The PDK used here is IHP SG13G2 with a modified .lib file: the timing, capacitance and power values were changed, while the .lef, .gds and wire RC files are unchanged. All results below are for the modified .lib, and differ from what the original PDK gives.

`config.mk`:
```
export PLATFORM = ihp-sg13g2
export DESIGN_NAME = bus_rr_arbiter
export DESIGN_NICKNAME = d
export VERILOG_FILES = /design/src/rtl/bus_rr_arbiter.sv
export SDC_FILE = /design/constraint.sdc
export NUM_CORES = 1
export LEC_CHECK = 0
export BUFFER_PORTS_ARGS = -buffer_cell sg13g2_buf_2
export CAP_MARGIN = 20
export CORE_MARGIN = 20
export CORE_UTILIZATION = 34
export DETAILED_ROUTE_END_ITERATION = 10
export LIB_FILES = /design/modified/sg13g2_stdcell_typ_1p20V_25C.lib
export PLACE_DENSITY = 0.78
export SKIP_LAST_GASP = 1
export SLEW_MARGIN = 20
export SYNTH_ARGS = -nofsm -noshare
export SYNTH_HDL_FRONTEND = slang
export SYNTH_SLANG_ARGS = --single-unit
```
`constraint.sdc`:
```
create_clock -name clk -period 1.35 [get_ports clk]
set_input_delay 0.135 -clock clk [delete_from_list [all_inputs] [get_ports clk]]
set_output_delay 0.135 -clock clk [all_outputs]
set_load 0.005 [all_outputs]
```
`src/rtl/bus_rr_arbiter.sv`:
```
// Two-master, two-slave shared-bus controller: round-robin arbitration
// without preemption, owner-to-bus mux, address decode, and read return.
//
// Ports:
//   clk, reset_n          clock, asynchronous active-low reset
//   m0_* / m1_*           master request, write enable, address, write data
//   m0_grant, m1_grant    registered bus-ownership grants (never both)
//   m_din                 registered read data broadcast to both masters
//   s_wr, s_addr, s_din   shared-bus write enable, address, write data
//   s0_sel, s1_sel        slave selects (S0 memory, S1 factorial core)
//   s0_dout, s1_dout      slave read data, valid while selected for read
module bus_rr_arbiter #(
   parameter int                ADDR_W  = 16,
   parameter int                DATA_W  = 64,
   parameter logic [ADDR_W-1:0] S0_BASE = 16'h0000,
   parameter logic [ADDR_W-1:0] S0_MASK = 16'hF800,
   parameter logic [ADDR_W-1:0] S1_BASE = 16'h7000,
   parameter logic [ADDR_W-1:0] S1_MASK = 16'hFE00
) (
   input  logic              clk,
   input  logic              reset_n,
   input  logic              m0_req,
   input  logic              m0_wr,
   input  logic [ADDR_W-1:0] m0_addr,
   input  logic [DATA_W-1:0] m0_dout,
   input  logic              m1_req,
   input  logic              m1_wr,
   input  logic [ADDR_W-1:0] m1_addr,
   input  logic [DATA_W-1:0] m1_dout,
   output logic              m0_grant,
   output logic              m1_grant,
   output logic [DATA_W-1:0] m_din,
   output logic              s_wr,
   output logic [ADDR_W-1:0] s_addr,
   output logic [DATA_W-1:0] s_din,
   output logic              s0_sel,
   output logic              s1_sel,
   input  logic [DATA_W-1:0] s0_dout,
   input  logic [DATA_W-1:0] s1_dout
);

   typedef enum logic [1:0] {
      IDLE   = 2'd0,
      M0_OWN = 2'd1,
      M1_OWN = 2'd2
   } state_t;

   state_t state;
   state_t state_nx;

   // 1 = master 1 owned the bus most recently
   logic last_m1;
   logic last_m1_nx;

   logic bus_busy;
   logic s0_hit;
   logic s1_hit;
   logic rd_s0;
   logic rd_s1;

   // ---------------- arbitration ----------------

   always_ff @(posedge clk or negedge reset_n) begin
      if (!reset_n) begin
         state   <= IDLE;
         last_m1 <= 1'b1;
      end else begin
         state   <= state_nx;
         last_m1 <= last_m1_nx;
      end
   end

   always_comb begin
      state_nx   = state;
      last_m1_nx = last_m1;
      unique case (state)
         IDLE: begin
            if (m0_req && m1_req)
               state_nx = last_m1 ? M0_OWN : M1_OWN;
            else if (m0_req)
               state_nx = M0_OWN;
            else if (m1_req)
               state_nx = M1_OWN;
         end
         // Owner keeps the bus until it drops its request;
         // the waiting master then takes over with no idle gap.
         M0_OWN: begin
            if (!m0_req)
               state_nx = m1_req ? M1_OWN : IDLE;
         end
         M1_OWN: begin
            if (!m1_req)
               state_nx = m0_req ? M0_OWN : IDLE;
         end
         default: state_nx = IDLE;
      endcase
      if (state_nx == M0_OWN)
         last_m1_nx = 1'b0;
      else if (state_nx == M1_OWN)
         last_m1_nx = 1'b1;
   end

   assign m0_grant = (state == M0_OWN);
   assign m1_grant = (state == M1_OWN);
   assign bus_busy = (state != IDLE);

   // ---------------- bus mux ----------------

   always_comb begin
      s_wr   = 1'b0;
      s_addr = '0;
      s_din  = '0;
      unique case (state)
         M0_OWN: begin
            s_wr   = m0_wr;
            s_addr = m0_addr;
            s_din  = m0_dout;
         end
         M1_OWN: begin
            s_wr   = m1_wr;
            s_addr = m1_addr;
            s_din  = m1_dout;
         end
         default: begin
            s_wr   = 1'b0;
            s_addr = '0;
            s_din  = '0;
         end
      endcase
   end

   // ---------------- decode ----------------

   // Idle bus drives address 0, which would hit S0, so gate on ownership.
   assign s0_hit = ((s_addr & S0_MASK) == S0_BASE);
   assign s1_hit = ((s_addr & S1_MASK) == S1_BASE);
   assign s0_sel = bus_busy && s0_hit;
   assign s1_sel = bus_busy && s1_hit && !s0_hit;

   // ---------------- read return ----------------

   // Read flags and slave data are captured on the edge that closes the
   // address cycle, so m_din is valid in the following cycle, even when
   // the grant is dropped on that same edge.
   assign rd_s0 = s0_sel && !s_wr;
   assign rd_s1 = s1_sel && !s_wr;

   always_ff @(posedge clk or negedge reset_n) begin
      if (!reset_n)
         m_din <= '0;
      else if (rd_s0)
         m_din <= s0_dout;
      else if (rd_s1)
         m_din <= s1_dout;
      else
         m_din <= '0;
   end

endmodule

```
`ihp-sg13g2_excerpts/config.mk`:
```
# Some lines of ihp-sg13g2/config.mk
# A value set with ?= is a default, which the design's own settings replace.
export DONT_USE_CELLS += \
sg13g2_lgcp_1 \
sg13g2_sighold \
sg13g2_slgcp_1 \
sg13g2_dfrbp_2
export MIN_ROUTING_LAYER    ?= Metal2
export MAX_ROUTING_LAYER    ?= Metal5
```
`ihp-sg13g2_excerpts/tech.lef`:
```
# Some lines of ihp-sg13g2/lef/sg13g2_tech.lef
LAYER Metal2
  TYPE ROUTING ;
  DIRECTION VERTICAL ;
  PITCH 0.48 ;
  WIDTH 0.20 ;
END Metal2
LAYER Metal3
  TYPE ROUTING ;
  DIRECTION HORIZONTAL ;
  PITCH 0.42 ;
  WIDTH 0.20 ;
END Metal3
LAYER Metal4
  TYPE ROUTING ;
  DIRECTION VERTICAL ;
  PITCH 0.48 ;
  WIDTH 0.20 ;
END Metal4
LAYER Metal5
  TYPE ROUTING ;
  DIRECTION HORIZONTAL ;
  PITCH 0.42 ;
  WIDTH 0.20 ;
END Metal5
# Some lines of ihp-sg13g2/lef/sg13g2_stdcell.lef
SITE CoreSite
  CLASS CORE ;
  SIZE 0.48 BY 3.78 ;
END CoreSite
```
`ihp-sg13g2_excerpts/setRC.tcl`:
```
# Some lines of ihp-sg13g2/setRC.tcl
# kohm/um and pF/um, for estimates until the routed wires are extracted.
set_layer_rc -layer Metal2 -resistance 2.53519E-03 -capacitance 1.69121E-04
set_layer_rc -layer Metal3 -resistance 1.54329E-03 -capacitance 1.82832E-04
set_layer_rc -layer Metal4 -resistance 6.31424E-04 -capacitance 1.66454E-04
set_layer_rc -layer Metal5 -resistance 6.84051E-04 -capacitance 8.57431E-05
set_wire_rc -signal -resistance 2.07259E-03 -capacitance 1.73072E-04
set_wire_rc -clock -resistance 2.48603E-03 -capacitance 1.44812E-04
```
`ihp-sg13g2_excerpts/modified/cells.lib`:
```
/* Modified .lib (not the original IHP SG13G2 values) */
/* Excerpt of the modified library that the flow read. It holds, for a selection of cell families,
   the type with the most instances after synthesis (run 1). It also covers part of the worst setup
   path after synthesis (run 1). Delay tables are given for some arcs of that path, cut to the rows
   and columns near its slews and loads. Of an arc's conditions, only those that set its delay on
   the path are kept. The other tables are samples, cut to their first index points. Other cells,
   attributes and tables are omitted. */
/* /design/modified/sg13g2_stdcell_typ_1p20V_25C.lib (modified) */
library (sg13g2_stdcell_typ_1p20V_25C) {
  delay_model : table_lookup;
  capacitive_load_unit (1,pf);
  leakage_power_unit : "1pW";
  time_unit : "1ns";
  voltage_unit : "1V";
  nom_voltage : 1.2;
  power_lut_template (POWER_7x7ds1) {
    variable_1 : input_transition_time;
    variable_2 : total_output_net_capacitance;
  }
  lu_table_template (TIMING_DELAY_7x7ds1) {
    variable_1 : input_net_transition;
    variable_2 : total_output_net_capacitance;
  }
  power_lut_template (passive_POWER_7x1ds1) {
    variable_1 : input_transition_time;
  }
  cell (sg13g2_a21o_1) {
    area : 12.7008;
    pin (X) {
      direction : "output";
      function : "((A1*A2)+B1)";
      timing () {
        related_pin : "A2";
        timing_sense : positive_unate;
        timing_type : combinational;
        when : "!B1";
        cell_rise (TIMING_DELAY_7x7ds1) {
          index_1 ("0.0186, 0.0966");
          index_2 ("0.001, 0.0234");
          values ( \
            "0.0855378, 0.156831", \
            "0.11909, 0.190811" \
          );
        }
      }
    }
    pin (A1) {
      direction : "input";
      capacitance : 0.00271758;
    }
    pin (A2) {
      direction : "input";
      capacitance : 0.00280734;
    }
    pin (B1) {
      direction : "input";
      capacitance : 0.00263163;
    }
  }
  cell (sg13g2_a22oi_1) {
    area : 10.8486;
    cell_leakage_power : 218.018;
    pin (Y) {
      direction : "output";
      function : "!((A1*A2)+(B1*B2))";
      internal_power () {
        related_pin : "B2";
        rise_power (POWER_7x7ds1) {
          index_1 ("0.0186, 0.0966");
          index_2 ("0.001, 0.0234");
          values ( \
            "0.00230992, 0.00252804", \
            "0.00207353, 0.00232619" \
          );
        }
      }
    }
    pin (A1) {
      direction : "input";
      capacitance : 0.00310361;
    }
    pin (A2) {
      direction : "input";
      capacitance : 0.00309569;
    }
    pin (B1) {
      direction : "input";
      capacitance : 0.00303787;
    }
    pin (B2) {
      direction : "input";
      capacitance : 0.00301539;
    }
  }
  cell (sg13g2_and2_1) {
    area : 9.072;
    cell_leakage_power : 185.774;
    pin (X) {
      direction : "output";
      function : "(A*B)";
      internal_power () {
        related_pin : "B";
        rise_power (POWER_7x7ds1) {
          index_1 ("0.0186, 0.0966, 0.174");
          index_2 ("0.001, 0.0234");
          values ( \
            "0.00444992, 0.00467911", \
            "0.00430952, 0.00451469", \
            "0.00428395, 0.00445497" \
          );
        }
      }
    }
    pin (A) {
      direction : "input";
      capacitance : 0.00190692;
    }
    pin (B) {
      direction : "input";
      capacitance : 0.00190209;
    }
  }
  cell (sg13g2_and4_1) {
    area : 14.5152;
    pin (X) {
      direction : "output";
      function : "(A*B*C*D)";
      timing () {
        related_pin : "B";
        timing_sense : positive_unate;
        timing_type : combinational;
        cell_rise (TIMING_DELAY_7x7ds1) {
          index_1 ("0.0186, 0.0966, 0.174");
          index_2 ("0.001, 0.0234");
          values ( \
            "0.151824, 0.250848", \
            "0.186885, 0.286249", \
            "0.214866, 0.315969" \
          );
        }
      }
    }
    pin (A) {
      direction : "input";
      capacitance : 0.00177733;
    }
    pin (B) {
      direction : "input";
      capacitance : 0.00187184;
    }
    pin (C) {
      direction : "input";
      capacitance : 0.00186839;
    }
    pin (D) {
      direction : "input";
      capacitance : 0.00187436;
    }
  }
  cell (sg13g2_buf_1) {
    area : 7.2576;
    cell_leakage_power : 157.753;
    pin (X) {
      direction : "output";
      function : "A";
    }
    pin (A) {
      direction : "input";
      capacitance : 0.00239919;
    }
  }
  cell (sg13g2_buf_4) {
    area : 14.5152;
    pin (X) {
      direction : "output";
      function : "A";
      timing () {
        related_pin : "A";
        timing_sense : positive_unate;
        timing_type : combinational;
        cell_rise (TIMING_DELAY_7x7ds1) {
          index_1 ("0.0186, 0.0966");
          index_2 ("0.001, 0.0936, 0.156");
          values ( \
            "0.0666109, 0.137684, 0.179064", \
            "0.105808, 0.177993, 0.219158" \
          );
        }
      }
    }
    pin (A) {
      direction : "input";
      capacitance : 0.00392428;
    }
  }
  cell (sg13g2_dfrbpq_1) {
    area : 48.9888;
    cell_leakage_power : 1077.19;
    pin (Q) {
      direction : "output";
      function : "IQ";
      timing () {
        related_pin : "CLK";
        timing_sense : non_unate;
        timing_type : rising_edge;
        cell_rise (TIMING_DELAY_7x7ds1) {
          index_1 ("0.0186, 0.0966");
          index_2 ("0.001, 0.0234");
          values ( \
            "0.175069, 0.248143", \
            "0.217149, 0.290866" \
          );
        }
      }
    }
    pin (CLK) {
      direction : "input";
      capacitance : 0.00218805;
      internal_power () {
        rise_power (passive_POWER_7x1ds1) {
          index_1 ("0.0186, 0.0966, 0.174");
          values ( \
            "0.010384, 0.0100209, 0.0100457" \
          );
        }
      }
    }
    pin (D) {
      direction : "input";
      capacitance : 0.0011215;
    }
    pin (RESET_B) {
      direction : "input";
      capacitance : 0.00401846;
    }
    ff (IQ,IQN) {
      clear : "RESET_B'";
      clocked_on : "CLK";
      next_state : "D";
    }
  }
  cell (sg13g2_inv_1) {
    area : 5.4432;
    cell_leakage_power : 92.6147;
    pin (Y) {
      direction : "output";
      function : "!(A)";
      timing () {
        related_pin : "A";
        timing_sense : negative_unate;
        timing_type : combinational;
        cell_rise (TIMING_DELAY_7x7ds1) {
          index_1 ("0.0186, 0.0966, 0.174");
          index_2 ("0.001, 0.0234");
          values ( \
            "0.0191252, 0.0789541", \
            "0.0370451, 0.118462", \
            "0.0459971, 0.149758" \
          );
        }
      }
    }
    pin (A) {
      direction : "input";
      capacitance : 0.00263805;
    }
  }
  cell (sg13g2_mux2_1) {
    area : 18.144;
    cell_leakage_power : 315.314;
    pin (X) {
      direction : "output";
      function : "(!S*A0)+(S*A1)";
      timing () {
        related_pin : "A0";
        timing_sense : positive_unate;
        timing_type : combinational;
        cell_rise (TIMING_DELAY_7x7ds1) {
          index_1 ("0.0186, 0.0966");
          index_2 ("0.001, 0.0234");
          values ( \
            "0.0878716, 0.166418", \
            "0.127371, 0.206288" \
          );
        }
      }
    }
    pin (A0) {
      direction : "input";
      capacitance : 0.00286397;
    }
    pin (A1) {
      direction : "input";
      capacitance : 0.00297115;
    }
    pin (S) {
      direction : "input";
      capacitance : 0.00520182;
    }
  }
  cell (sg13g2_nand2_1) {
    area : 7.2576;
    cell_leakage_power : 184.428;
    pin (Y) {
      direction : "output";
      function : "!(A*B)";
      timing () {
        related_pin : "A";
        timing_sense : negative_unate;
        timing_type : combinational;
        cell_rise (TIMING_DELAY_7x7ds1) {
          index_1 ("0.0186, 0.0966, 0.174");
          index_2 ("0.001, 0.0234");
          values ( \
            "0.0299878, 0.114656", \
            "0.0576914, 0.170957", \
            "0.0715167, 0.215567" \
          );
        }
      }
    }
    pin (A) {
      direction : "input";
      capacitance : 0.00216445;
    }
    pin (B) {
      direction : "input";
      capacitance : 0.00223359;
    }
  }
  cell (sg13g2_nor2b_1) {
    area : 9.072;
    cell_leakage_power : 286.568;
    pin (Y) {
      direction : "output";
      function : "!(A+!B_N)";
    }
    pin (A) {
      direction : "input";
      capacitance : 0.0020172;
    }
    pin (B_N) {
      direction : "input";
      capacitance : 0.00156349;
    }
  }
  cell (sg13g2_nor3_2) {
    area : 16.3296;
    pin (Y) {
      direction : "output";
      function : "!(A+B+C)";
      timing () {
        related_pin : "C";
        timing_sense : negative_unate;
        timing_type : combinational;
        cell_rise (TIMING_DELAY_7x7ds1) {
          index_1 ("0.0186, 0.0966, 0.174");
          index_2 ("0.001, 0.0468");
          values ( \
            "0.0620392, 0.339725", \
            "0.0931667, 0.379004", \
            "0.11228, 0.42002" \
          );
        }
      }
    }
    pin (A) {
      direction : "input";
      capacitance : 0.00397419;
    }
    pin (B) {
      direction : "input";
      capacitance : 0.00396874;
    }
    pin (C) {
      direction : "input";
      capacitance : 0.00384458;
    }
  }
  cell (sg13g2_o21ai_1) {
    area : 9.072;
    cell_leakage_power : 200.091;
    pin (Y) {
      direction : "output";
      function : "!((A1+A2)*B1)";
      timing () {
        related_pin : "A1";
        timing_sense : negative_unate;
        timing_type : combinational;
        cell_rise (TIMING_DELAY_7x7ds1) {
          index_1 ("0.0186, 0.0966, 0.174");
          index_2 ("0.001, 0.0234, 0.039");
          values ( \
            "0.0802098, 0.268352, 0.397181", \
            "0.114418, 0.307238, 0.436406", \
            "0.136661, 0.340518, 0.470159" \
          );
        }
      }
    }
    pin (A1) {
      direction : "input";
      capacitance : 0.00289953;
    }
    pin (A2) {
      direction : "input";
      capacitance : 0.00287292;
    }
    pin (B1) {
      direction : "input";
      capacitance : 0.00276028;
    }
  }
}
```
(results with the modified .lib)
## Word level (Yosys, flattened, before mapping)

Cells that the tools add are included.

- Eq/ne operators: 5
- Reduce and logical (&&, ||, !) cells: 12
- Multiplexer cells: 16

Operator list:

| operator | count |
|---|---|
| 64-bit 2-to-1 mux | 2 |
| 64-bit case mux with 2 select lines | 1 |
| 16-bit case mux with 2 select lines | 1 |
| 16-bit zero test | 1 |
| 2-bit 2-to-1 mux | 7 |
| 7-bit by 6-bit equality test with 1-bit output, second input constant | 1 |
| 1-bit logical AND | 6 |
| 2-bit case mux with 3 select lines | 1 |
| 2-bit by 1-bit equality test with 1-bit output, second input constant | 2 |
| 2-bit equality test, second input constant | 2 |
| 2-bit nonzero test | 2 |
| 1-bit 2-to-1 mux | 3 |
| 1-bit zero test | 2 |
| 2-bit zero test | 1 |
| 1-bit case mux with 2 select lines | 1 |

- Input port bits: 294
- Output and inout port bits: 149
- Register bits after elaboration: 67

## Logic depth before layout (Yosys ltp)

Gate-level depths: netlist (run 1).

- Depth in word-level cells: 8
- Gate-level depth with buffers: 8

## Worst setup path after synthesis (run 1)

OpenSTA, ideal clock, no wires.

- Path type: register to register
- From: register state[1]
- To: register m_din[10]
- Stages on the path, launching flop included: 9
- Slack: 0.092 ns
- Data arrival time: 1.128 ns
- Period minus slack after synthesis: 1.258 ns
- Cell sequence: dfrbpq_1 > buf_4 > and3_1 > a22oi_1 > nor3_2 > and4_1 > buf_4 > buf_8 > a21o_1

- Word-level cells in the longest chain between the ends: 8

Ends and longest elaborated chain:

| what | line | RTL |
|---|---|---|
| start, declared | 48 | `state_t state;` |
| start signal, assigned | 68 | `state <= state_nx;` |
| 2-bit equality test or 2-bit by 1-bit equality test with 1-bit output (tied branches) | 113 | `unique case (state)` |
| 16-bit case mux with 2 select lines | 113 |  |
| 16-bit zero test or 7-bit by 6-bit equality test with 1-bit output (tied branches) | 135, 136 |  |
| 1-bit zero test or 1-bit logical AND (tied branches) | 138 | `assign s1_sel = bus_busy && s1_hit && !s0_hit;` |
| 1-bit logical AND | 138 |  |
| 1-bit logical AND | 146 | `assign rd_s1 = s1_sel && !s_wr;` |
| 64-bit 2-to-1 mux | 153 | `else if (rd_s1)` |
| 64-bit 2-to-1 mux * | 151 | `else if (rd_s0)` |
| end signal, assigned | 152 | `m_din <= s0_dout;` |
| end signal, assigned | 154 | `m_din <= s1_dout;` |
| end, declared | 32 | `output logic [DATA_W-1:0] m_din,` |

Every way passes the cells marked *; elsewhere a longest branch is shown, timed or not.
A chain may end at the register's enable or synchronous reset.

## Worst setup path in the final report (run 1)

- From: register state[0]
- To: register m_din[53]

Same word-level chain as after synthesis.

## Cells and area after synthesis (run 1), for the excerpt's cell types

Instances and area:

| cell type | count | area of all instances (um^2) |
|---|---|---|
| a22oi_1 | 79 | 857.0 |
| inv_1 | 79 | 430.0 |
| and2_1 | 69 | 626.0 |
| dfrbpq_1 | 67 | 3282.2 |
| a21o_1 | 66 | 838.3 |
| buf_1 | 17 | 123.4 |
| nor2b_1 | 6 | 54.4 |
| o21ai_1 | 6 | 54.4 |
| nand2_1 | 6 | 43.5 |
| buf_4 | 2 | 29.0 |
| mux2_1 | 1 | 18.1 |
| nor3_2 | 1 | 16.3 |
| and4_1 | 1 | 14.5 |
| types not in the excerpt (9) | 29 | 377.4 |
| total | 429 | 6764.7 |

## Cell delays on the worst setup path before layout (run 1)

OpenSTA, ideal clock, no wires.

- Path type: register to register
- Clock arrival at the launching flip-flop: 0.0000 ns

Arcs:

| cell type | pins | edge in and out | input slew (ns) | load (pF) | cell delay (ns) |
|---|---|---|---|---|---|
| dfrbpq_1 | CLK->Q | rise->rise | 0.0000 | 0.0149 | 0.2103 |
| buf_4 | A->X | rise->rise | 0.0790 | 0.0230 | 0.1140 |
| and3_1 | A->X | rise->rise | 0.0396 | 0.0032 | 0.1258 |
| a22oi_1 | A2->Y | rise->fall | 0.0394 | 0.0037 | 0.0689 |
| nor3_2 | C->Y | fall->rise | 0.0632 | 0.0038 | 0.0974 |
| and4_1 | B->X | rise->rise | 0.0907 | 0.0041 | 0.1979 |
| buf_4 | A->X | rise->rise | 0.0519 | 0.0668 | 0.1342 |
| buf_8 | A->X | rise->rise | 0.0772 | 0.0285 | 0.0895 |
| a21o_1 | A2->X | rise->rise | 0.0284 | 0.0011 | 0.0901 |

- Data arrival time: 1.1281 ns
- Required time: 1.2199 ns
- Slack: 0.0919 ns

(results with the modified .lib)
==> results of run 1 <==
==> area by class of cell <==
class	count	area (sq um)	area share
timing repair buffer	538	5724	0.4408
clock buffer	30	843.7	0.06496
inverter	79	430.0	0.03311
multi-input combinational	249	2703	0.2082
sequential	67	3286	0.2530
==> cell usage in the layout (no fill, tap or decap) <==
cell type / count
buf_2: 453
inv_1: 79
a22oi_1: 79
and2_1: 69
a21o_1: 66
dfrbpq_1: 65
buf_1: 48
buf_8: 37
buf_16: 26
nor2b_2: 7
o21ai_1: 6
nand2_1: 6
nor2_1: 4
buf_4: 4
nand3b_1: 2
nor3_1: 2
dfrbpq_2: 2
mux2_1: 1
nor2_2: 1
nor2b_1: 1
and3_1: 1
nor3_2: 1
a221oi_1: 1
and4_2: 1
nor4_2: 1
==> timing repair <==
| action | CTS | global route |
|---|---|---|
| setup buffers | 13 | 5 |
| resized for setup | 78 | 35 |
| endpoints found under the setup margin | 143 | 141 |
| pin swaps | 40 | 42 |
==> sequential cells by signal, summed over array words and instances, names as in the netlist <==
| signal | flops |
|---|---|
| m_din | 64 |
| last_m1 | 1 |
| state | 2 |
==> logic make-up (layout without fill, tap and decap cells) <==
family,count (synthesis),count (layout),synth area share
simple gates,96,96,0.1322
compound gates,152,152,0.2608
mux,1,1,0.002682
flops,67,67,0.4852
buf+inv,113,647,0.1191
==> power groups by stage <==
stage | clock network (uW) | registers (uW) | logic [uW]
after floorplan | 0 | 2790 | 494
after global placement | 0 | 2790 | 1240
after detailed placement | 0 | 2790 | 1260
after CTS | 1740 | 2780 | 1370
after global routing | 1820 | 2790 | 1610
final | 1700 | 2780 | 1480
==> path summary, 6_finish.rpt <==
kind,startpoint,endpoint
max in group asynchronous,reset_n,m_din[54]
min in group asynchronous,reset_n,m_din[12]
worst min register to register,last_m1,last_m1
worst min-delay path,m0_req,state[0]
worst max register to register,state[0],m_din[53]
worst max-delay path,state[0],m_din[53]
==> metal layers <==
layer / wire, um / global-route usage
Metal4: 1968 / 0.005451
Metal5: 246 / 0.003192
Metal3: 14940 / 0.2124
Metal2: 16270 / 0.3074
==> per-stage QoR <==
step | std cells | power (uW)
2_1_floorplan | 429 | 3289
3_3_place_gp | 915 | 4028
3_5_place_dp | 915 | 4052
4_1_cts | 958 | 5889
5_1_grt | 963 | 6213
6_report | 963 | 5956
==> summary.md, run 1 <==
| Metric | Value |
|---|---|
| Status | `finished with violations` |
| Failing checks | `max-fanout violations, negative setup slack` |
| Hold WS | `0.04843 ns` |
| Fraction of layout cells with a size suffix above 1 | `0.5535` |
| RSZ-0062 raised after global routing | `yes` |
| Final core utilization | `0.6786` |
| Number of library cell types mapped by synthesis | `22` |
| Worst-path clk slew | `roughly 0.030 ns` |
| Combinational share of power | `0.249` |
| Vias in the first global route | `5330` |
| Area Overhead vs Synth | `91.90%` |
| All-layer global routing usage | `0.1295` |
| Largest cells by area after synthesis | `dfrbpq_1, a22oi_1, a21o_1` |
| Max-fanout violation count | `1` |
| Largest net degree at the start of global routing | `17` |
| # Max-Cap Violations | `0` |
| Hold crit path type | `in2reg` |
| Initial antenna violation count | `0` |
| Place WS | `-0.1623 ns` |
| Via density per instance | `~5.5` |
| Synth Register Bits | `between 60 and 70` |
| Syn_nets | `~720` |
| Nets | `1246` |
| Hold Vio Cnt, Final | `0` |
| Period utilization | `1.088` |
| Total gr overflow | `0` |
| Seq pwr share | `0.466` |
| CP Cell Sequence | `buf_2 > nor2_1 > a22oi_1 > nor3_2 > and4_2 > buf_8 > buf_8 > a21o_1` |
| CP arrival | `~1.6 ns` |
| Port bufs | `roughly 440` |
| Worst rel slew slack | `0.9201` |
| Synth top cells by count | `a22oi_1, inv_1, and2_1, dfrbpq_1, a21o_1` |
| PwrDens | `458.6 nW/um^2` |
| Die area | `32790 sq um` |
| First-pass GRT wire length | `45160 um` |
| IO Pins | `443` |
| Chip width | `~180 um` |
| H-tree depth | `4` |
| Cell mode on critical path | `buf_8` |
| First-pass iteration count of the detailed router | `5` |
| Crit path max fanout | `7` |
| Cts hold-fix bufs | `0` |
| Setup TNS | `-5.992 ns` |
| CP startpoint kind | `flip-flop` |
| Routed Antenna Nets | `0` |
| Die Y | `181.1 um` |
| Via count | `5279` |
| DRT iter0 DRCs | `353` |
| Post-route setup slack | `-0.1188 ns` |
| Syn Inst Count | `~430` |
| Hold Path Stages | `2` |
| Critical path depth in cells | `8` |
| Slowest stage cell, crit path | `and4_2` |
| Clock Skew | `0.004024 ns` |
| Lkg Pwr | `0.9604 uW` |
| # setup viols final | `87` |
| Dpl hpwl | `between 20000 and 30000 um` |
| Worst skew pair latency | `roughly 0.27 ns` |
| Clock power share | `0.285` |
| Area leader, netlist | `dfrbpq_1` |
| Total CTS buffers | `17` |
| Worst EP required | `1.49 ns` |
| Clk buf depth | `2` |
| Synth Cell Area | `between 6000 and 7000 sq um` |
| Worst Max-Slew Pin Slew | `0.2005 ns` |
| NetSw | `between 1500 and 2000 uW` |
| Crit end category | `flip-flop` |
| Post-route DRC | `0` |
| Top Family by Delay on Critical Path | `simple AND/OR/NAND/NOR gates` |
| Int Power | `4392 uW` |
| Detailed Route WL | `33430 um` |
| Flop2flop setup slack | `-0.12 ns` |
| Total clock sinks | `67` |
| FILL cells | `942` |
| Num rows | `36` |
| CTS tree | `built` |
| Synth Flop Type | `dfrbpq_1` |
| Root buf cell | `buf_8` |
| Sw Ratio | `0.2624` |
| Maximum vdd drop | `20910 uV` |
| Setup CP Type | `reg2reg` |
| RD Place Congestion | `0.6760` |
| YS warnings | `1` |
| Slew Limit Fails | `0` |
| Max Freq | `roughly 680 MHz` |
| Routed length per instance | `between 30 and 40 um` |
| Inserted Diodes | `0` |
| Post-synthesis sequential area ratio | `0.4852` |
| Tapcells | `0` |
| Avg Synthesized Cell Area | `15.78 sq um` |
| Critical path buffer and inverter count | `3` |
| Core area | `19140 sq um` |
| Final instance area | `12990 sq um` |
| Tmin final | `around 1.5 ns` |
| Initial core utilization | `0.3536` |
| Area share of the largest cell type after synthesis | `0.4852` |
| Placed Area | `11180 sq um` |
| Max incr delay on CP | `0.33 ns` |
| Reg2Reg Depth | `8` |
Note: power is estimated with default switching activity, not from simulation.
==> run 2: changes to the inputs <==
--- a/config.mk
+++ b/config.mk
@@ -8,10 +8,11 @@
 export BUFFER_PORTS_ARGS = -buffer_cell sg13g2_buf_2
 export CAP_MARGIN = 20
 export CORE_MARGIN = 20
-export CORE_UTILIZATION = 34
+export CORE_UTILIZATION = 38
 export DETAILED_ROUTE_END_ITERATION = 10
+export HOLD_SLACK_MARGIN = 0.06
 export LIB_FILES = /design/modified/sg13g2_stdcell_typ_1p20V_25C.lib
-export PLACE_DENSITY = 0.78
+export PLACE_DENSITY = 0.83
 export SKIP_LAST_GASP = 1
 export SLEW_MARGIN = 20
 export SYNTH_ARGS = -nofsm -noshare
==> constraint.sdc (replaced) <==
create_clock -name clk -period 1.4 [get_ports clk]
set_input_delay 0.14 -clock clk [delete_from_list [all_inputs] [get_ports clk]]
set_output_delay 0.14 -clock clk [all_outputs]
set_load 0.005 [all_outputs]
(results with the modified .lib)
==> summary.md, run 2 (same netlist as run 1, synthesis figures left out) <==
| Metric | Value |
|---|---|
| Status | `finished with violations` |
| Failing checks | `max-fanout violations, negative setup slack` |
| Worst-path clk slew | `0.03 ns` |
| Metal3 wire len | `17460 um` |
| Post-route DRC | `0` |
| Clock power share | `0.194` |
| Fraction of layout cells with a size suffix above 1 | `0.4932` |
| Detailed Route WL | `43930 um` |
| Initial antenna violation count | `0` |
| Area Overhead vs Synth | `119.9%` |
| Footprint of the multi-input gates | `roughly 2700 sq um` |
| Setup CP Type | `reg2reg` |
| Combinational share of power | `0.324` |
| Slew Limit Fails | `0` |
| DRT iter0 DRCs | `769` |
| CTS tree | `built` |
| Final core utilization | `0.8711` |
| Hold crit path type | `in2reg` |
| RD Place Congestion | `0.7284` |
| Wl on Metal2 | `21090 um` |
| Placed cell count | `908` |
| # setup viols final | `109` |
| Routed length per instance | `40.12 um` |
| FILL cells | `between 400 and 500` |
| Regs by FF count | `m_din: 64 flops, state: 2 flops, last_m1: 1 flops` |
| Die area | `roughly 30000 sq um` |
| Chip width | `173.5 um` |
| Initial core utilization | `0.3961` |
| Largest net degree at the start of global routing | `17` |
| Clk buf depth | `2` |
| Max-fanout violation count | `1` |
| Max reg flops | `64` |
| Worst Max-Slew Pin Slew | `0.2218 ns` |
| PwrDens | `374.3 nW/um^2` |
| Setup TNS | `-6.625 ns` |
| Int Power | `3959 uW` |
| Post-route setup slack | `-0.1162 ns` |
| Sw Ratio | `0.2894` |
| Crit path max fanout | `7` |
| Top reg by flops | `m_din` |
| Inserted Diodes | `0` |
| First-pass iteration count of the detailed router | `4` |
| H-tree depth | `4` |
| Worst EP required | `1.58 ns` |
| Commonest non-fill, non-tap cell in the layout | `buf_2` |
| Maximum vdd drop | `4921 uV` |
| CP startpoint kind | `flip-flop` |
| Post-Layout Cell Count | `1095` |
| Root buf cell | `buf_4` |
| # Max-Cap Violations | `0` |
| First-pass GRT wire length | `54990 um` |
| Lkg Pwr | `around 0.57 uW` |
| Nets | `1378` |
| Total CTS buffers | `17` |
| Port bufs | `442` |
| Vias in the first global route | `6015` |
| Max Freq | `659.6 MHz` |
| NetSw | `1613 uW` |
| Total power | `between 5000 and 6000 uW` |
| Via density per instance | `6.173` |
| Clock Skew | `0.006027 ns` |
| Reg area | `3286 sq um` |
| Dpl hpwl | `28070 um` |
| Routed wl Metal4 | `5069 um` |
| All-layer global routing usage | `0.1721` |
| Hold WS | `0.07078 ns` |
| Die Y | `173.5 um` |
| CP arrival | `1.69 ns` |
| Worst rel slew slack | `0.9116` |
| IO Pins | `443` |
| Worst skew pair latency | `around 0.32 ns` |
| Total gr overflow | `0` |
| Total clock sinks | `67` |
| RSZ-0062 raised after global routing | `yes` |
| Core area | `17090 sq um` |
| Crit end category | `flip-flop` |
| Seq pwr share | `0.481` |
| Tmin final | `1.516 ns` |
| Num rows | `34` |
| Commonest cells after routing, fill and taps aside | `buf_2, dlygate4sd3_1, inv_1, a22oi_1, and2_1` |
| Tapcells | `0` |
| Routed Antenna Nets | `0` |
| Hold Vio Cnt, Final | `0` |
| Via count | `a little under 7000` |
| Period utilization | `1.083` |
## run 2: worst max-delay path, stage by stage, from the launching register on
cell and delay (ns):
dfrbpq_2 0.23, buf_8 0.08, buf_2 0.08, nand2_2 0.04, o21ai_1 0.12, nor3_2 0.18
and4_2 0.33, buf_8 0.12, buf_8 0.08, a21o_1 0.12
## run 2: repair_timing
action	CTS	global route
hold endpoints to repair	67	1
pin swaps	7	93
endpoints found under the setup margin	129	136
gates resized for setup	49	93
setup buffers	26	17
hold buffers	116	1
## run 2: final timing paths
kind / slack (ns) / endpoint / depth (start not counted) / from
max in group asynchronous: 0.52 / m_din[35] / 4 / reset_n
worst max register to register: -0.12 / m_din[29] / 9 / state[1]
worst min register to register: 0.37 / last_m1 / 1 / last_m1
min in group asynchronous: 0.40 / m_din[23] / 2 / reset_n
worst min-delay path: 0.07 / m_din[1] / 3 / s0_dout[1]
worst max-delay path: -0.12 / m_din[29] / 9 / state[1]
## run 2: through the flow
stage | cell area, sq um | setup WS, ns
floorplan | 6768 | 0.1419
global placement | 11060 | 0.004877
detailed placement | 11060 | -0.04856
CTS | 13850 | -0.01577
global route | 14890 | -0.1824
finish | 14890 | -0.1162
## run 2: power groups by stage
stage                     combinational (uW)  clock [uW]  sequential (uW)
final                                   1810        1080             2680
after global routing                    1910        1160             2690
after CTS                               1400        1060             2670
after detailed placement                1170           0             2690
after global placement                  1150           0             2690
after floorplan                          477           0             2690
## run 2: routing by layer
metal / vias up / share of wire / track usage
Metal1: 2822 / - / -
Metal2: 3316 / 0.48 / 0.4389
Metal3: 601 / 0.40 / 0.2523
Metal4: 20 / 0.12 / 0.01865
Metal5: - / 0.0071 / 0.002662
## run 2: final cells by class
cell class | count | share of cell area
timing repair buffer | 670 | 0.5356
sequential | 67 | 0.2207
inverter | 79 | 0.02889
clock buffer | 30 | 0.03267
multi-input combinational | 249 | 0.1821
==> run 3: changes to the inputs <==
--- a/config.mk
+++ b/config.mk
@@ -5,10 +5,11 @@
 export SDC_FILE = /design/constraint.sdc
 export NUM_CORES = 1
 export LEC_CHECK = 0
+export ABC_AREA = 1
 export BUFFER_PORTS_ARGS = -buffer_cell sg13g2_buf_2
 export CAP_MARGIN = 20
 export CORE_MARGIN = 20
-export CORE_UTILIZATION = 38
+export CORE_UTILIZATION = 40
 export DETAILED_ROUTE_END_ITERATION = 10
 export HOLD_SLACK_MARGIN = 0.06
 export LIB_FILES = /design/modified/sg13g2_stdcell_typ_1p20V_25C.lib
(results with the modified .lib)
==> summary.md, run 3 <==
| Metric | Value |
|---|---|
| Flop2flop setup slack | `-0.32 ns` |
| All-layer global routing usage | `0.1944` |
| Root buf cell | `buf_4` |
| DRT iter0 DRCs | `797` |
| Detailed Route WL | `between 50000 and 60000 um` |
| Setup TNS | `-15.94 ns` |
| Setup CP Type | `reg2reg` |
| Fraction of layout cells with a size suffix above 1 | `0.4901` |
| Hold Vio Cnt, Final | `0` |
| Hold crit path type | `in2reg` |
| Post-route setup slack | `-0.3204 ns` |
| Largest net degree at the start of global routing | `17` |
| H-tree depth | `4` |
| Routed Antenna Nets | `0` |
| Placed Area | `roughly 12000 sq um` |
| YS warnings | `1` |
| Synth top cells by count | `nand2_1, nand3_1, inv_1, o21ai_1, dfrbpq_1` |
| Max-fanout violation count | `1` |
| Synth Flop Type | `dfrbpq_1` |
| Total gr overflow | `0` |
| Hold Path Sink | `m_din[17]` |
| Syn_nets | `873` |
| Footprint of the multi-input gates | `about 3500 sq um` |
| Min-delay src | `s1_dout[17]` |
| Via density per instance | `6.188` |
| Die area | `31360 sq um` |
| Commonest non-fill, non-tap cell in the layout | `buf_2` |
| RSZ-0062 raised after global routing | `yes` |
| Status | `finished with violations` |
| Worst-path clk slew | `0.04 ns` |
| Lkg Pwr | `just over 0.6 uW` |
| Routed length per instance | `40.39 um` |
| Reg area | `3286 sq um` |
| CP arrival | `1.89 ns` |
| Max reg flops | `64` |
| Tmin final | `1.720 ns` |
| Num rows | `35` |
| Hold Path Stages | `3` |
| Reg2Reg Depth | `12` |
| Number of library cell types mapped by synthesis | `18` |
| Area share of the largest cell type after synthesis | `0.4366` |
| Chip width | `roughly 180 um` |
| Synth Register Bits | `67` |
| Syn Inst Count | `579` |
| Synth Cell Area | `7517 sq um` |
| Final instance area | `16000 sq um` |
| Vias in the first global route | `7068` |
| Period utilization | `1.229` |
| Worst skew pair latency | `0.34 ns` |
| Nets | `1550` |
| Top reg by flops | `m_din` |
| Maximum vdd drop | `13910 uV` |
| # Max-Cap Violations | `0` |
| CP startpoint kind | `flip-flop` |
| PwrDens | `394.5 nW/um^2` |
| Slowest stage cell, crit path | `dfrbpq_2` |
| Total clock sinks | `between 60 and 70` |
| Post-synthesis sequential area ratio | `0.4366` |
| Area Overhead vs Synth | `112.9%` |
| # setup viols final | `134` |
| Max Freq | `around 580 MHz` |
| First-pass GRT wire length | `63500 um` |
| Reg-to-reg critical path endpoint | `m_din[31]` |
| CP Cell Sequence | `inv_4 > nor2_2 > buf_2 > a22oi_1 > nand2b_1 > nor2_2 > buf_2 > buf_8 > buf_16 > buf_16 > nand3_1 > nand2_2` |
| Die Y | `177.1 um` |
| Post-Layout Cell Count | `1267` |
| Failing checks | `max-fanout violations, negative setup slack` |
| CTS tree | `built` |
| Max incr delay on CP | `between 0.2 and 0.25 ns` |
| Area leader, netlist | `dfrbpq_1` |
| Worst Max-Slew Pin Slew | `0.2397 ns` |
| Clock Skew | `0.01248 ns` |
| Initial core utilization | `0.4153` |
| Crit end category | `flip-flop` |
| Post-route DRC | `0` |
| Worst rel slew slack | `0.9044` |
| Dpl hpwl | `28950 um` |
| FILL cells | `481` |
| Most frequent cell after synthesis | `nand2_1` |
| Slew Limit Fails | `0` |
| Tapcells | `0` |
| Commonest cells after routing, fill and taps aside | `buf_2, nand3_1, dlygate4sd3_1, nand2_1, inv_1` |
| Worst Setup SP | `state[1]` |
| Initial antenna violation count | `0` |
| Total CTS buffers | `17` |
| Worst EP required | `1.57 ns` |
| Placed cell count | `about 1100` |
| Core area | `between 15000 and 20000 sq um` |
| Clk buf depth | `2` |
| Place WS | `-0.07280 ns` |
| IO Pins | `443` |
| Largest cells by area after synthesis | `dfrbpq_1, nand3_1, nand2_1` |
| First-pass iteration count of the detailed router | `5` |
| Regs by FF count | `m_din: 64 flops, state: 2 flops, last_m1: 1 flops` |
| Avg Synthesized Cell Area | `between 10 and 15 sq um` |
| Port bufs | `442` |
| Via count | `7840` |
| Hold WS | `0.09807 ns` |
| Crit path max fanout | `8` |
| FF-to-FF Start | `state[1]` |
| Inserted Diodes | `0` |
| RD Place Congestion | `0.7472` |
[run 3: how the worst max path moves through the flow]
stage,end,slack (ns),cells past startpoint
6_report,m_din[31],-0.32,12
5_1_grt,m_din[31],-0.37,12
4_1_cts,s1_sel,-0.14,12
3_5_place_dp,m_din[46],-0.07,13
3_3_place_gp,m_din[56],0.003,11
2_1_floorplan,m_din[4],0.17,13
[run 3: final cells by class]
class,instances,area share
Inverter,81,0.02891
Timing Repair Buffer,705,0.5195
Multi-Input combinational cell,384,0.2159
Sequential cell,67,0.2053
Clock buffer,30,0.03039
[run 3: repair_timing]
item,CTS,global route
endpoints found under the hold margin,63,8
pin swaps,31,49
resized for setup,123,66
setup buffers,43,9
hold buffers,123,3
setup endpoints to repair,120,142
[run 3: logic make-up (layout without fill, tap and decap cells)]
kind of cell	after synthesis	after routing	share of synthesized area
compound gates	78	78	0.09461
buf+inv	128	816	0.1347
flops	67	67	0.4366
simple gates	306	306	0.3341
[run 3: routing by layer]
layer	vias up	wire (um)	global-route usage
Metal4	41	7473	0.05406
Metal5	-	420	0
Metal2	3723	21440	0.4682
Metal1	3264	-	-
Metal3	812	21840	0.2843
[run 3: per-stage QoR]
| stage | utilization | total power [uW] |
|---|---|---|
| finish | 0.8842 | 6314 |
| global route | 0.8842 | 6488 |
| CTS | 0.8594 | 5689 |
| detailed placement | 0.6563 | 4242 |
| global placement | 0.6559 | 4207 |
| floorplan | - | 3427 |
[run 3: critical path, delay by kind of cell (launching register included)]
family                 cells  cell delay [ns]
AND/OR/NAND/NOR            5             0.73
buffers and inverters      6             0.45
flip-flops                 1             0.22
AO/OA/AOI/OAI              1             0.15
[run 3: where the power goes]
group | total (uW) | internal (uW) | switching [uW]
Sequential | 2870 | 2770 | 97.8
Clock | 1210 | 513 | 693
Combinational | 2240 | 891 | 1350
Total | 6310 | 4170 | 2140
